==> src/rtl/otter_mem_pkg.sv <==
// Shared types and size encodings for the OTTER memory controller.
package otter_mem_pkg;

    localparam logic [1:0] SIZE_BYTE    = 2'b00;
    localparam logic [1:0] SIZE_HALF    = 2'b01;
    localparam logic [1:0] SIZE_WORD    = 2'b10;
    localparam logic [1:0] SIZE_ILLEGAL = 2'b11;

    typedef enum logic [1:0] {
        MEM_BYTE = SIZE_BYTE,
        MEM_HALF = SIZE_HALF,
        MEM_WORD = SIZE_WORD
    } mem_size_t;

    typedef enum logic [1:0] {
        ST_IDLE,
        ST_RD_WAIT,
        ST_RESP
    } state_t;

endpackage

==> src/rtl/mem_align.sv <==
// Combinational byte-lane steering for stores and lane extraction/extension for loads.
module mem_align
    import otter_mem_pkg::*;
(
    input  logic [1:0]  st_size,
    input  logic [1:0]  st_offset,
    input  logic [31:0] st_data,
    output logic [3:0]  st_be,
    output logic [31:0] st_wdata,
    input  logic [1:0]  ld_size,
    input  logic [1:0]  ld_offset,
    input  logic        ld_unsigned,
    input  logic [31:0] ld_word,
    output logic [31:0] ld_data
);

    logic [7:0]  ld_byte;
    logic [15:0] ld_half;

    // Misaligned halves/words fall onto the aligned lanes because only the
    // relevant offset bits participate in the lane selection.
    always_comb begin
        st_be    = 4'b0000;
        st_wdata = st_data;
        case (st_size)
            SIZE_BYTE: begin
                st_be    = 4'b0001 << st_offset;
                st_wdata = {4{st_data[7:0]}};
            end
            SIZE_HALF: begin
                st_be    = st_offset[1] ? 4'b1100 : 4'b0011;
                st_wdata = {2{st_data[15:0]}};
            end
            SIZE_WORD: begin
                st_be    = 4'b1111;
                st_wdata = st_data;
            end
            default: begin
                st_be    = 4'b0000;
                st_wdata = st_data;
            end
        endcase
    end

    assign ld_byte = ld_word[{ld_offset, 3'b000} +: 8];
    assign ld_half = ld_word[{ld_offset[1], 4'b0000} +: 16];

    always_comb begin
        ld_data = ld_word;
        case (ld_size)
            SIZE_BYTE: ld_data = ld_unsigned ? {24'b0, ld_byte} : {{24{ld_byte[7]}}, ld_byte};
            SIZE_HALF: ld_data = ld_unsigned ? {16'b0, ld_half} : {{16{ld_half[15]}}, ld_half};
            default:   ld_data = ld_word;
        endcase
    end

endmodule

==> src/rtl/mem_ctrl.sv <==
// Load/store memory controller for the OTTER CPU in front of a byte-enabled block RAM.
// Define MEM_MISALIGN_TRAP_EN to reject misaligned half/word accesses instead of aligning them down.
module mem_ctrl
    import otter_mem_pkg::*;
#(
    parameter int RAM_ADDR_WIDTH = 13
) (
    input  logic                      clk,
    input  logic                      rst_n,
    input  logic                      req_valid,
    output logic                      req_ready,
    input  logic                      req_we,
    input  logic [1:0]                req_size,
    input  logic                      req_unsigned,
    input  logic [31:0]               req_addr,
    input  logic [31:0]               req_wdata,
    output logic                      rsp_valid,
    output logic [31:0]               rsp_rdata,
    output logic                      rsp_err,
    output logic                      ram_rd,
    output logic [3:0]                ram_we,
    output logic [RAM_ADDR_WIDTH-1:0] ram_addr,
    output logic [31:0]               ram_wdata,
    input  logic [31:0]               ram_rdata
);

    state_t      state;
    logic [1:0]  ld_size;
    logic [1:0]  ld_offset;
    logic        ld_unsigned;
    logic        accept;
    logic        misalign;
    logic        req_err;
    logic [3:0]  st_be;
    logic [31:0] st_wdata;
    logic [31:0] ld_data;

    assign accept    = (state == ST_IDLE) && req_valid;
    assign req_ready = (state == ST_IDLE);

`ifdef MEM_MISALIGN_TRAP_EN
    assign misalign = ((req_size == SIZE_HALF) && req_addr[0]) ||
                      ((req_size == SIZE_WORD) && (req_addr[1:0] != 2'b00));
`else
    assign misalign = 1'b0;
`endif

    assign req_err = (|req_addr[31:RAM_ADDR_WIDTH+2]) || (req_size == SIZE_ILLEGAL) || misalign;

    mem_align u_align (
        .st_size     (req_size),
        .st_offset   (req_addr[1:0]),
        .st_data     (req_wdata),
        .st_be       (st_be),
        .st_wdata    (st_wdata),
        .ld_size     (ld_size),
        .ld_offset   (ld_offset),
        .ld_unsigned (ld_unsigned),
        .ld_word     (ram_rdata),
        .ld_data     (ld_data)
    );

    // RAM strobes exist only in the accept cycle so rejected requests never touch memory.
    assign ram_rd    = !(accept && !req_we && !req_err);
    assign ram_we    = (accept && req_we && !req_err) ? st_be : 4'b0000;
    assign ram_addr  = accept ? req_addr[RAM_ADDR_WIDTH+1:2] : '0;
    assign ram_wdata = accept ? st_wdata : 32'h0;

    always_ff @(posedge clk or negedge rst_n) begin
        if (!rst_n) begin
            state       <= ST_IDLE;
            rsp_valid   <= 1'b0;
            rsp_rdata   <= 32'h0;
            rsp_err     <= 1'b0;
            ld_size     <= SIZE_WORD;
            ld_offset   <= 2'b00;
            ld_unsigned <= 1'b0;
        end else begin
            case (state)
                ST_IDLE: begin
                    rsp_valid <= 1'b0;
                    rsp_rdata <= 32'h0;
                    rsp_err   <= 1'b0;
                    if (req_valid) begin
                        if (req_err || req_we) begin
                            rsp_valid <= 1'b1;
                            rsp_err   <= req_err;
                            state     <= ST_RESP;
                        end else begin
                            ld_size     <= req_size;
                            ld_offset   <= req_addr[1:0];
                            ld_unsigned <= req_unsigned;
                            state       <= ST_RD_WAIT;
                        end
                    end
                end
                ST_RD_WAIT: begin
                    rsp_valid <= 1'b1;
                    rsp_rdata <= ld_data;
                    rsp_err   <= 1'b0;
                    state     <= ST_RESP;
                end
                ST_RESP: begin
                    rsp_valid <= 1'b0;
                    rsp_rdata <= 32'h0;
                    rsp_err   <= 1'b0;
                    state     <= ST_IDLE;
                end
                default: begin
                    rsp_valid <= 1'b0;
                    rsp_rdata <= 32'h0;
                    rsp_err   <= 1'b0;
                    state     <= ST_IDLE;
                end
            endcase
        end
    end

endmodule

==> config.mk <==
export PLATFORM = asap7
export DESIGN_NAME = mem_ctrl
export DESIGN_NICKNAME = d
export VERILOG_FILES = /design/src/rtl/otter_mem_pkg.sv /design/src/rtl/mem_align.sv /design/src/rtl/mem_ctrl.sv
export SDC_FILE = /design/constraint.sdc
export NUM_CORES = 1
export LEC_CHECK = 0
export ABC_AREA = 1
export CAP_MARGIN = 25
export CELL_PAD_IN_SITES_DETAIL_PLACEMENT = 0
export CELL_PAD_IN_SITES_GLOBAL_PLACEMENT = 1
export CORE_AREA = 1.2 1.2 12.1 12.3
export CORNER = WC
export CTS_CLUSTER_DIAMETER = 10
export DETAILED_ROUTE_END_ITERATION = 10
export DIE_AREA = 0 0 13.3 13.5
export DONT_BUFFER_PORTS = 1
export PLACE_DENSITY_LB_ADDON = 0.15
export SYNTH_ARGS = -nofsm -noshare
export SYNTH_HDL_FRONTEND = slang
export SYNTH_SLANG_ARGS = --single-unit
export TNS_END_PERCENT = 10
==> constraint.sdc <==
# times in ps, capacitances in fF
create_clock -name clk -period 550 [get_ports clk]
set_input_delay 110 -clock clk [delete_from_list [all_inputs] [get_ports clk]]
set_output_delay 110 -clock clk [all_outputs]
set_load 1 [all_outputs]
# Word-level counts from Yosys, hierarchy flattened
# Cells that the tools add are included.
[totals]
regBits = 41
inputBits = 103
out_inout_bits = 85
word_cells = 51
[op_classes]
n_eq_ne = 6
n_shift = 3
muxes = 19
n_bitwise = 1
n_reduce_logical = 15
[ops]
columns = ["cell", "count"]
rows = [
  ["$mux 32", 4],
  ["$pmux 32 s2", 2],
  ["$shiftx 32x6->16", 1],
  ["$shiftx 32x6->8", 1],
  ["$reduce_or 17->1", 1],
  ["$mux 13", 1],
  ["$pmux 4 s3", 1],
  ["$mux 4", 2],
  ["$eq 2x1->1 const B", 3],
  ["$logic_not 2->1", 3],
  ["$logic_and 1x1->1", 5],
  ["$mux 1", 5],
  ["$eq 2x2->1 const B", 2],
  ["$mux 2", 2],
  ["$pmux 2 s2", 1],
  ["$shl 1x2->4 const A", 1],
  ["$logic_not 1->1", 3],
  ["$reduce_and 3->1", 1],
  ["$logic_or 1x1->1", 2],
  ["$ne 2x2->1 const B", 1],
  ["$pmux 1 s2", 1],
  ["$not 1->1", 1],
]

# Depth between registers and ports, before layout
# Gate-level depths: netlist (run 1).
[logic_depth]
ltp_word = 6
depth_mapped = 8
mapped_depth_nobuf = 7

# Cells and area by module
# Synthesis (run 1) repeated with hierarchy kept, for this count alone.
[unflattened]
cells_unflattened = 439
area_unflattened_um2 = 51.015
[by_module_without_submodules]
columns = ["mod", "n_inst", "cells_per_inst", "area_per_inst_um2"]
rows = [
  ["mem_ctrl", 1, 228, 30.837],
  ["mem_align", 1, 211, 20.179],
]

# Worst setup path before layout (run 1)
# OpenSTA, ideal clock, no wires.
[synth_timing]
kind = "input to output"
startpoint = "input port req_valid"
endpoint = "output port ram_wdata[10]"
t_arrival_ps = 335.9
path_slack_ps = 104.1
stages = 5
cell_sequence = "AND3x1 BUFx2 INVx1 BUFx3 AOI21x1"
[synth_via]
elab_chain_len = 2
[synth_rtl]
columns = ["item", "line_no", "rtl"]
rows = [
  ["start, declared", "mem_ctrl.sv:10", "input logic req_valid,"],
  ["$logic_and 1x1->1", "mem_ctrl.sv:38", "assign accept = (state == ST_IDLE) && req_valid;"],
  ["$mux 32", "mem_ctrl.sv:67", "assign ram_wdata = accept ? st_wdata : 32'h0;"],
  ["end, declared", "mem_ctrl.sv:23", "output logic [31:0] ram_wdata,"],
]
# Every way passes these cells.

# Worst setup path in the final report (run 1)
[layout_timing]
startpoint = "register state[1]"
endpoint = "output port ram_wdata[11]"
[layout_via]
elab_chain_len = 3
[layout_rtl]
columns = ["item", "line_no", "rtl"]
rows = [
  ["start, declared", "mem_ctrl.sv:27", "state_t state;"],
  ["start signal, assigned", "mem_ctrl.sv:71", "state <= ST_IDLE;"],
  ["start signal, assigned", "mem_ctrl.sv:88", "state <= ST_RESP;"],
  ["start signal, assigned", "mem_ctrl.sv:93", "state <= ST_RD_WAIT;"],
  ["$logic_not 2->1", "mem_ctrl.sv:38", ""],
  ["$logic_and 1x1->1", "mem_ctrl.sv:38", ""],
  ["$mux 32", "mem_ctrl.sv:67", ""],
]
# Every way passes these cells.

==> flow_metrics.tcl, run 1 <==
set metrics [dict create \
    pwr-share-clk 0.432 \
    wl_um 1190 \
    synth_most_common_cell "INVx1" \
    path_class "flip-flop to output port" \
    synth.cell_area_um2 45.9 \
    finalSetupViolCount 0 \
    die_h_um 13.5 \
    async_reset_ff_frac 1.00 \
    root_buffer "BUFx4" \
    place_inst 485 \
    grt_start_max_net_pins 42 \
    drcViolationCount 0 \
    seqPwrFrac 0.344 \
    antenna_left 0 \
    path_cells "AND3x1 -> INVx1 -> AOI21x1" \
    fmax_mhz 1980 \
    cts_max_level 2 \
    vdd_drop_max_v 0.00144 \
    initial_utilization 0.392 \
    fin_crit_sh 0.917 \
    power_density_nw_per_um2 2240 \
    num_vias 3384 \
    rsz0062_at_grt "no" \
    cap_violations 0 \
    r2r_setup_slack_ps 105 \
    seq_area_frac_synth 0.338 \
    ios 188 \
    cts_buffers 5 \
    synth.avg_cell_area_um2 0.121 \
    p_switching_uw 36.8 \
    die_w_um 13.3 \
    fin_crit_ps 505 \
    synthCells 380 \
    syn_to_final_growth_pct 8.69 \
    p_leak_uw 0.464 \
    synth_cell_types 24 \
    combPwrFrac 0.223 \
    synthTopCellsByCount "INVx1 (59), AOI21x1 (47), DFFASRHQNx1 (41), NAND2x1 (37), AND3x1 (35)" \
    yosys.area.top_type "DFFASRHQNx1" \
    yosys_register_bits 41 \
    place.gp.congestion 0.560 \
    intPower_uw 74.5 \
    worst_r2r_endpoint "rsp_rdata[19]" \
    clock-sinks 41 \
    cpMaxStageDelayCell "DFFASRHQNx1" \
    final_nets 516 \
    postCtsSetupRepairBufs 0 \
    final_cells 494 \
    tns_ps 0 \
    r2r-start "ld_size[1]" \
    crit_fanout 10 \
    diodes 0 \
    cp-end-kind "output port" \
    crit_arrival_ps 395 \
    track_usage 0.0770 \
    port_buffers 0 \
    clock_latency_ps 81 \
    drt_iter0_markers 97 \
    slew_headroom 0.320 \
    start_kind "flip-flop" \
    cts_tree "built" \
    synth_top_cell_area_share 0.338 \
    path_clk_slew_ps 36 \
    critPathMaxStageDelay_ps 101 \
    drive_above_1_share 0.193 \
    viasPerCell 6.85 \
    status "complete, no violations" \
    gr-total-overflow 0 \
    drt-pass1-iter-count 4 \
    grt_pass1_vias 3178 \
    cts_buffer_depth 2 \
    grt_pass1_wl_um 1750 \
    ctsHoldBuffers 1 \
    rr_worst_depth 6 \
    crit_start "state[1]" \
    worst_pin_slew_ps 218 \
    swShare 0.329 \
    synth-warning-count 1 \
    dpl.hpwl_um 959 \
    min_path_type "input port to async pin" \
    synth_area_leaders "DFFASRHQNx1 (34%), AOI21x1 (12%), NAND2x1 (7.0%)" \
    core.rowCount 40 \
    power_uw 112 \
    finClkSkew_ps 5.50 \
    ys.flop_type "DFFASRHQNx1" \
    core_region_area_um2 117 \
    die-area_um2 180 \
    hold_viol_final 0 \
    routedWlPerCell_um 2.40 \
    cp.required_ps 440 \
    slew_viol_final 0 \
]
-- cells in the final DEF, fill, tap and decap left out --
cell type	count
BUFx4	5
BUFx6f	1
NOR3x1	1
OR3x1	2
AND2x2	26
OAI21x1	19
AND3x1	35
NAND2x2	2
BUFx3	2
DFFASRHQNx1	41
BUFx10	2
NAND3x1	1
NOR2x2	1
BUFx2	9
AOI22x1	13
AOI21x1	47
AO22x1	4
NOR2x1	19
AO21x1	15
NAND2x1	37
INVx1	59
OA21x2	24
INVx2	3
OA211x2	4
TIEHIx1	41
AO21x2	1
-- power by group through the flow --
stage	Sequential (µW)	Clock (µW)	Combinational, µW
floorplan	39.7	0	24.1
CTS	38.5	49.2	25.2
finish	38.5	48.4	25.0
global placement	39.7	0	23.6
global route	38.5	51.2	26.6
detailed placement	39.7	0	23.6
-- registers in the layout (all words and copies together), names as in the netlist --
signal and flops:
rsp_rdata 32, ld_offset 2, ld_size 2, state 2, ld_unsigned 1, rsp_err 1, rsp_valid 1
-- cell type report --
class	count	area [µm²]
well taps	80	2.33
tie cells	41	1.79
repair buffers	11	0.904
fillers	633	67.3
flip-flops and latches	41	15.5
inverters	62	2.76
multi-input cells	251	25.6
clock buffers	8	0.991
-- metal layers --
layer	up-vias	routed length [µm]	GRT usage
M5	0	174	0.0585
M7	-	0	0
M3	262	477	0.132
M6	0	0	0
M2	1733	413	0.160
M4	126	118	0.0350
M1	1263	-	-
-- worst max-delay path by stage --
stage               depth (start not counted)  slack [ps]             to
detailed placement                          6         107  rsp_rdata[27]
finish                                      3          45  ram_wdata[11]
global placement                            6         119  rsp_rdata[26]
global route                                3          23  ram_wdata[27]
floorplan                                   5         104  ram_wdata[10]
CTS                                         3          41  ram_wdata[27]
-- kinds of logic (layout without fill, tap and decap cells) --
group | Yosys count | count (layout) | share of synthesized area
flops | 41 | 41 | 0.338
buf+inv | 87 | 81 | 0.103
simple gates | 124 | 124 | 0.243
other cells | 1 | 41 | 0.000952
compound gates | 127 | 127 | 0.315
-- worst max-delay path: cells and delay by family, from the launching register on --
family,cells,cell delay [ps]
AOI/OAI and AO/OA,1,47
and+or+nand+nor,1,75
DFF,1,101
buffers and inverters,1,88
-- metrics by stage --
step | hold slack (ps) | setup slack, ps | util | cell area (µm²)
floorplan | 67.2 | 104 | - | 47.7
global placement | 73.9 | 119 | 0.416 | 48.8
detailed placement | 75.3 | 107 | 0.416 | 48.8
CTS | 22.1 | 41.4 | 0.426 | 49.9
global route | 20.5 | 22.7 | 0.426 | 49.9
finish | 20.2 | 45.4 | 0.426 | 49.9
No activity file was read; power rests on OpenSTA's default activity.
==> inputs of run 2 (changes only) <==
--- a/config.mk
+++ b/config.mk
@@ -5,15 +5,14 @@
 export SDC_FILE = /design/constraint.sdc
 export NUM_CORES = 1
 export LEC_CHECK = 0
-export ABC_AREA = 1
 export CAP_MARGIN = 25
 export CELL_PAD_IN_SITES_DETAIL_PLACEMENT = 0
 export CELL_PAD_IN_SITES_GLOBAL_PLACEMENT = 1
-export CORE_AREA = 1.2 1.2 12.1 12.3
+export CORE_AREA = 1.2 1.2 11.8 12
 export CORNER = WC
 export CTS_CLUSTER_DIAMETER = 10
 export DETAILED_ROUTE_END_ITERATION = 10
-export DIE_AREA = 0 0 13.3 13.5
+export DIE_AREA = 0 0 13 13.2
 export DONT_BUFFER_PORTS = 1
 export PLACE_DENSITY_LB_ADDON = 0.15
 export SYNTH_ARGS = -nofsm -noshare
==> flow_metrics.tcl, run 2 <==
set metrics [dict create \
    crit_arrival_ps 392 \
    post-place-ws_ps 66.2 \
    yosys_register_bits 41 \
    antenna_left 0 \
    min_path_type "input port to async pin" \
    fmax_mhz 1990 \
    rsz0062_at_grt "no" \
    seqPwrFrac 0.402 \
    grt_pass1_wl_um 1670 \
    die_w_um 13 \
    tns_ps 0 \
    swShare 0.331 \
    cts_buffers 5 \
    core.rowCount 39 \
    seq_area_frac_synth 0.359 \
    final_common_cell "AND2x2" \
    async_reset_ff_frac 1.00 \
    synth_area_leaders "DFFASRHQNx1 (36%), AND2x2 (19%), OA21x2 (11%)" \
    final_cells 460 \
    largest_reg_flops 32 \
    cap_violations 0 \
    path_class "flip-flop to output port" \
    syn_to_final_growth_pct 6.39 \
    synth_top_cell_area_share 0.359 \
    cp-end-kind "output port" \
    synth_xor_area_frac 0 \
    cp.required_ps 440 \
    wl_um 1130 \
    routedWlPerCell_um 2.46 \
    place_inst 451 \
    slew_headroom 0.428 \
    critPathMaxStageDelay_ps 113 \
    hold_viol_final 0 \
    cts_buffer_depth 2 \
    final_nets 484 \
    post-route-cell-area_um2 46.1 \
    cts_max_level 2 \
    crit_family "flip-flops" \
    slew_viol_final 0 \
    crit_fanout 46 \
    vdd_drop_max_v 0.00102 \
    grt_start_max_net_pins 47 \
    synthSimpleGateAreaFrac 0.267 \
    fin_crit_ps 502 \
    ys.flop_type "DFFASRHQNx1" \
    synth-warning-count 1 \
    synth_fa_ha_area_frac 0 \
    core_region_area_um2 111 \
    gr-total-overflow 0 \
    die_h_um 13.2 \
    synth_most_common_cell "AND2x2" \
    place.gp.congestion 0.536 \
    p_leak_uw 0.497 \
    path_buf_inv 1 \
    fin_crit_sh 0.912 \
    yosys.area.top_type "DFFASRHQNx1" \
    combPwrFrac 0.242 \
    status "complete, no violations" \
    synth_comb_area_leader "compound AO/OA/AOI/OAI gates" \
    synth_cell_types 26 \
    power_uw 102 \
    root_buffer "BUFx2" \
    synth.cell_area_um2 43.3 \
    drive_above_1_share 0.476 \
    start_kind "flip-flop" \
    synth.avg_cell_area_um2 0.121 \
    diodes 0 \
    pwr-share-clk 0.356 \
    intPower_uw 67.9 \
    initial_utilization 0.391 \
    cts_tree "built" \
    finClkSkew_ps 8.10 \
    drt_iter0_markers 74 \
    synthTopCellsByCount "AND2x2 (95), INVx1 (47), OA21x2 (46), DFFASRHQNx1 (41), AO21x1 (37)" \
    clock_latency_ps 81 \
    setup_slack_ps 48.4 \
    grt_pass1_vias 3022 \
    fill_cells 653 \
    port_buffers 0 \
    final_cell_mix "AND2x2 (95), INVx1 (47), OA21x2 (46)" \
    drcViolationCount 0 \
    ios 188 \
    clock-sinks 41 \
    synth_compound_area_frac 0.272 \
    die-area_um2 172 \
    power_density_nw_per_um2 2220 \
    synthCells 359 \
    p_switching_uw 33.9 \
    num_vias 3204 \
    regMostFlops "rsp_rdata" \
    path_clk_slew_ps 60 \
    path_cells "AND3x1 -> BUFx3 -> OA211x2" \
    dpl.hpwl_um 890 \
    track_usage 0.0768 \
    worst_pin_slew_ps 183 \
    finalSetupViolCount 0 \
    r2r_setup_slack_ps 124 \
    dpl_cell_area_um2 45.2 \
    cpMaxStageDelayCell "DFFASRHQNx1" \
    viasPerCell 6.97 \
    drt-pass1-iter-count 2 \
]
-- run 2: kinds of logic after synthesis --
kind of cell	Yosys count
buf+inv	76
simple gates	130
other cells	1
compound gates	111
flops	41
-- run 2: what timing repair did --
action,CTS,global route
setup buffers,0,0
hold buffers,1,0
hold endpoints to repair,41,0
setup endpoints to repair,0,19
-- run 2: worst paths after layout --
path / depth (start not counted) / endpoint / from
max in group asynchronous: 1 / ld_size[1] / rst_n
worst max-delay path: 3 / ram_wdata[28] / state[1]
worst min-delay path: 1 / rsp_rdata[25] / rst_n
worst max register to register: 6 / rsp_rdata[28] / ld_offset[1]
worst min register to register: 2 / ld_unsigned / ld_unsigned
min in group clk: 1 / ld_offset[0] / req_addr[0]
-- run 2: routing by layer --
| metal | vias to the layer above | routed length [µm] | part of all wire | global-route usage |
|---|---|---|---|---|
| M1 | 1183 | - | - | - |
| M2 | 1620 | 429 | 0.38 | 0.173 |
| M6 | 0 | 0 | 0 | 0 |
| M4 | 140 | 149 | 0.13 | 0.0409 |
| M3 | 261 | 401 | 0.35 | 0.117 |
| M5 | 0 | 150 | 0.13 | 0.0564 |
| M7 | - | 0 | 0 | 0 |
-- run 2: final cells by class --
| type | count | area [µm²] | share of cell area |
|---|---|---|---|
| inverters | 47 | 2.06 | 0.0446 |
| flip-flops and latches | 41 | 15.5 | 0.337 |
| clock inverters | 2 | 0.160 | 0.00348 |
| repair buffers | 4 | 0.379 | 0.00822 |
| well taps | 78 | 2.27 | 0.0493 |
| multi-input cells | 241 | 23.4 | 0.507 |
| clock buffers | 6 | 0.539 | 0.0117 |
| tie cells | 41 | 1.79 | 0.0389 |
-- run 2: worst reg2reg max path, stage by stage (launching register included) --
cell	delay (ps)
DFFASRHQNx1	98
BUFx2	56
AND2x2	39
AO21x1	28
AO32x1	41
AND3x2	79
OA21x2	58
-- run 2: through the flow --
step	utilization	hold WS, ps
after floorplan	-	67.2
after global placement	0.408	73.5
after detailed placement	0.408	73.2
after CTS	0.416	19.7
after global routing	0.416	14.2
final	0.416	18.9
-- run 2: power groups by stage --
stage | Combinational [µW] | Clock [µW] | Sequential [µW]
finish | 24.7 | 36.5 | 41.1
global route | 26.2 | 39.4 | 41.1
CTS | 25.0 | 37.6 | 41.1
detailed placement | 23.4 | 0 | 42.5
global placement | 23.4 | 0 | 42.5
floorplan | 24.2 | 0 | 42.5
==> inputs of run 3 (changes only) <==
--- a/config.mk
+++ b/config.mk
@@ -14,6 +14,7 @@
 export DETAILED_ROUTE_END_ITERATION = 10
 export DIE_AREA = 0 0 13 13.2
 export DONT_BUFFER_PORTS = 1
+export MAX_ROUTING_LAYER = M5
 export PLACE_DENSITY_LB_ADDON = 0.15
 export SYNTH_ARGS = -nofsm -noshare
 export SYNTH_HDL_FRONTEND = slang
==> flow_metrics.tcl, run 3 (synthesized netlist as in run 2, its figures left out) <==
set metrics [dict create \
    hold_viol_final 0 \
    final_nets 484 \
    rsz0062_at_grt "no" \
    cap_violations 0 \
    clock_latency_ps 81 \
    vdd_drop_max_v 0.00130 \
    timing.hold.ws_ps 18.8 \
    syn_to_final_growth_pct 6.39 \
    die_w_um 13 \
    crit_arrival_ps 389 \
    r2r-start "ld_offset[1]" \
    slew_headroom 0.430 \
    worst_r2r_endpoint "rsp_rdata[28]" \
    min_path_type "input port to async pin" \
    cts_tree "built" \
    core.rowCount 39 \
    place.gp.congestion 0.582 \
    wl_um 1130 \
    drt-pass1-iter-count 4 \
    grt_start_max_net_pins 47 \
    start_kind "flip-flop" \
    drcViolationCount 0 \
    antenna_left 0 \
    die_h_um 13.2 \
    power_density_nw_per_um2 2220 \
    track_usage 0.100 \
    largest_reg_flops 32 \
    regMostFlops "rsp_rdata" \
    drive_above_1_share 0.476 \
    grt_pass1_wl_um 1680 \
    crit_fanout 46 \
    ios 188 \
    cts_max_level 2 \
    cts_buffer_depth 2 \
    viasPerCell 6.88 \
    diodes 0 \
    core_region_area_um2 111 \
    num_vias 3164 \
    die-area_um2 172 \
    fin_crit_sh 0.907 \
    rr_worst_depth 6 \
    drt_iter0_markers 54 \
    worst_pin_slew_ps 182 \
    fin_crit_ps 499 \
    port_buffers 0 \
    dpl.hpwl_um 898 \
    fin_util 0.416 \
    path_clk_slew_ps 61 \
    path_class "flip-flop to output port" \
    cp-end-kind "output port" \
    gr-total-overflow 0 \
    finClkSkew_ps 9.12 \
    tns_ps 0 \
    grt_pass1_vias 3069 \
    final_cell_mix "AND2x2 (95), INVx1 (47), OA21x2 (46)" \
    final_common_cell "AND2x2" \
    p_leak_uw 0.497 \
    root_buffer "BUFx2" \
    finalSetupViolCount 0 \
    slew_viol_final 0 \
    cts_buffers 5 \
    routedWlPerCell_um 2.45 \
    initial_utilization 0.391 \
    clock-sinks 41 \
    fmax_mhz 2000 \
    postCtsSetupRepairBufs 0 \
    crit_start "state[1]" \
    status "complete, no violations" \
    r2r_setup_slack_ps 122 \
    cp.required_ps 440 \
]
## run 3: cell counts in the layout (fill, tap and decap cells not counted)
Identical to the previous run, type by type.
## run 3: through the flow
stage	area (µm²)	std cells	worst slack, ps	power (µW)
2_1_floorplan	45.1	399	89.5	66.7
3_3_place_gp	45.2	451	68.2	65.9
3_5_place_dp	45.2	451	65.9	66.0
4_1_cts	46.1	460	9.07	104
5_1_grt	46.1	460	26.3	107
6_report	46.1	460	51.0	102
## run 3: timing repair
item | CTS | global route
endpoints found under the setup margin | 0 | 19
hold endpoints to repair | 41 | 0
hold buffers | 1 | 0
## run 3: worst max-delay path by stage
| stage | endpoint | slack [ps] | cells after the start |
|---|---|---|---|
| after floorplan | ram_we[0] | 89 | 5 |
| after global placement | ram_we[3] | 68 | 5 |
| after detailed placement | ram_we[1] | 66 | 5 |
| after CTS | ram_wdata[28] | 9 | 3 |
| after global routing | ram_we[2] | 26 | 5 |
| final | ram_wdata[28] | 51 | 3 |
## run 3: cell type report
type                    count  area (µm²)
clock inverters             2       0.160
repair buffers              4       0.379
inverters                  47        2.06
well taps                  78        2.27
flip-flops and latches     41        15.5
multi-input cells         241        23.4
fillers                   613        64.8
tie cells                  41        1.79
clock buffers               6       0.539
## run 3: worst max-delay path: stages, from the launching register on
cell and delay (ps):
DFFASRHQNx1 113, AND3x1 37, BUFx3 66, OA211x2 87
## run 3: layer usage
metal / wire [µm] / vias to the layer above / global-route usage
M7: 0 / - / -
M4: 141 / 127 / 0.0387
M1: - / 1183 / -
M2: 423 / 1590 / 0.174
M3: 404 / 264 / 0.118
M5: 159 / 0 / 0.0578
M6: 0 / 0 / -
## run 3: power by group
group | leakage, µW | switching (µW) | internal (µW)
Clock | 0.0105 | 22.8 | 13.5
Sequential | 0.0813 | 0.158 | 40.8
Combinational | 0.405 | 10.8 | 13.6
Total | 0.497 | 33.8 | 67.9
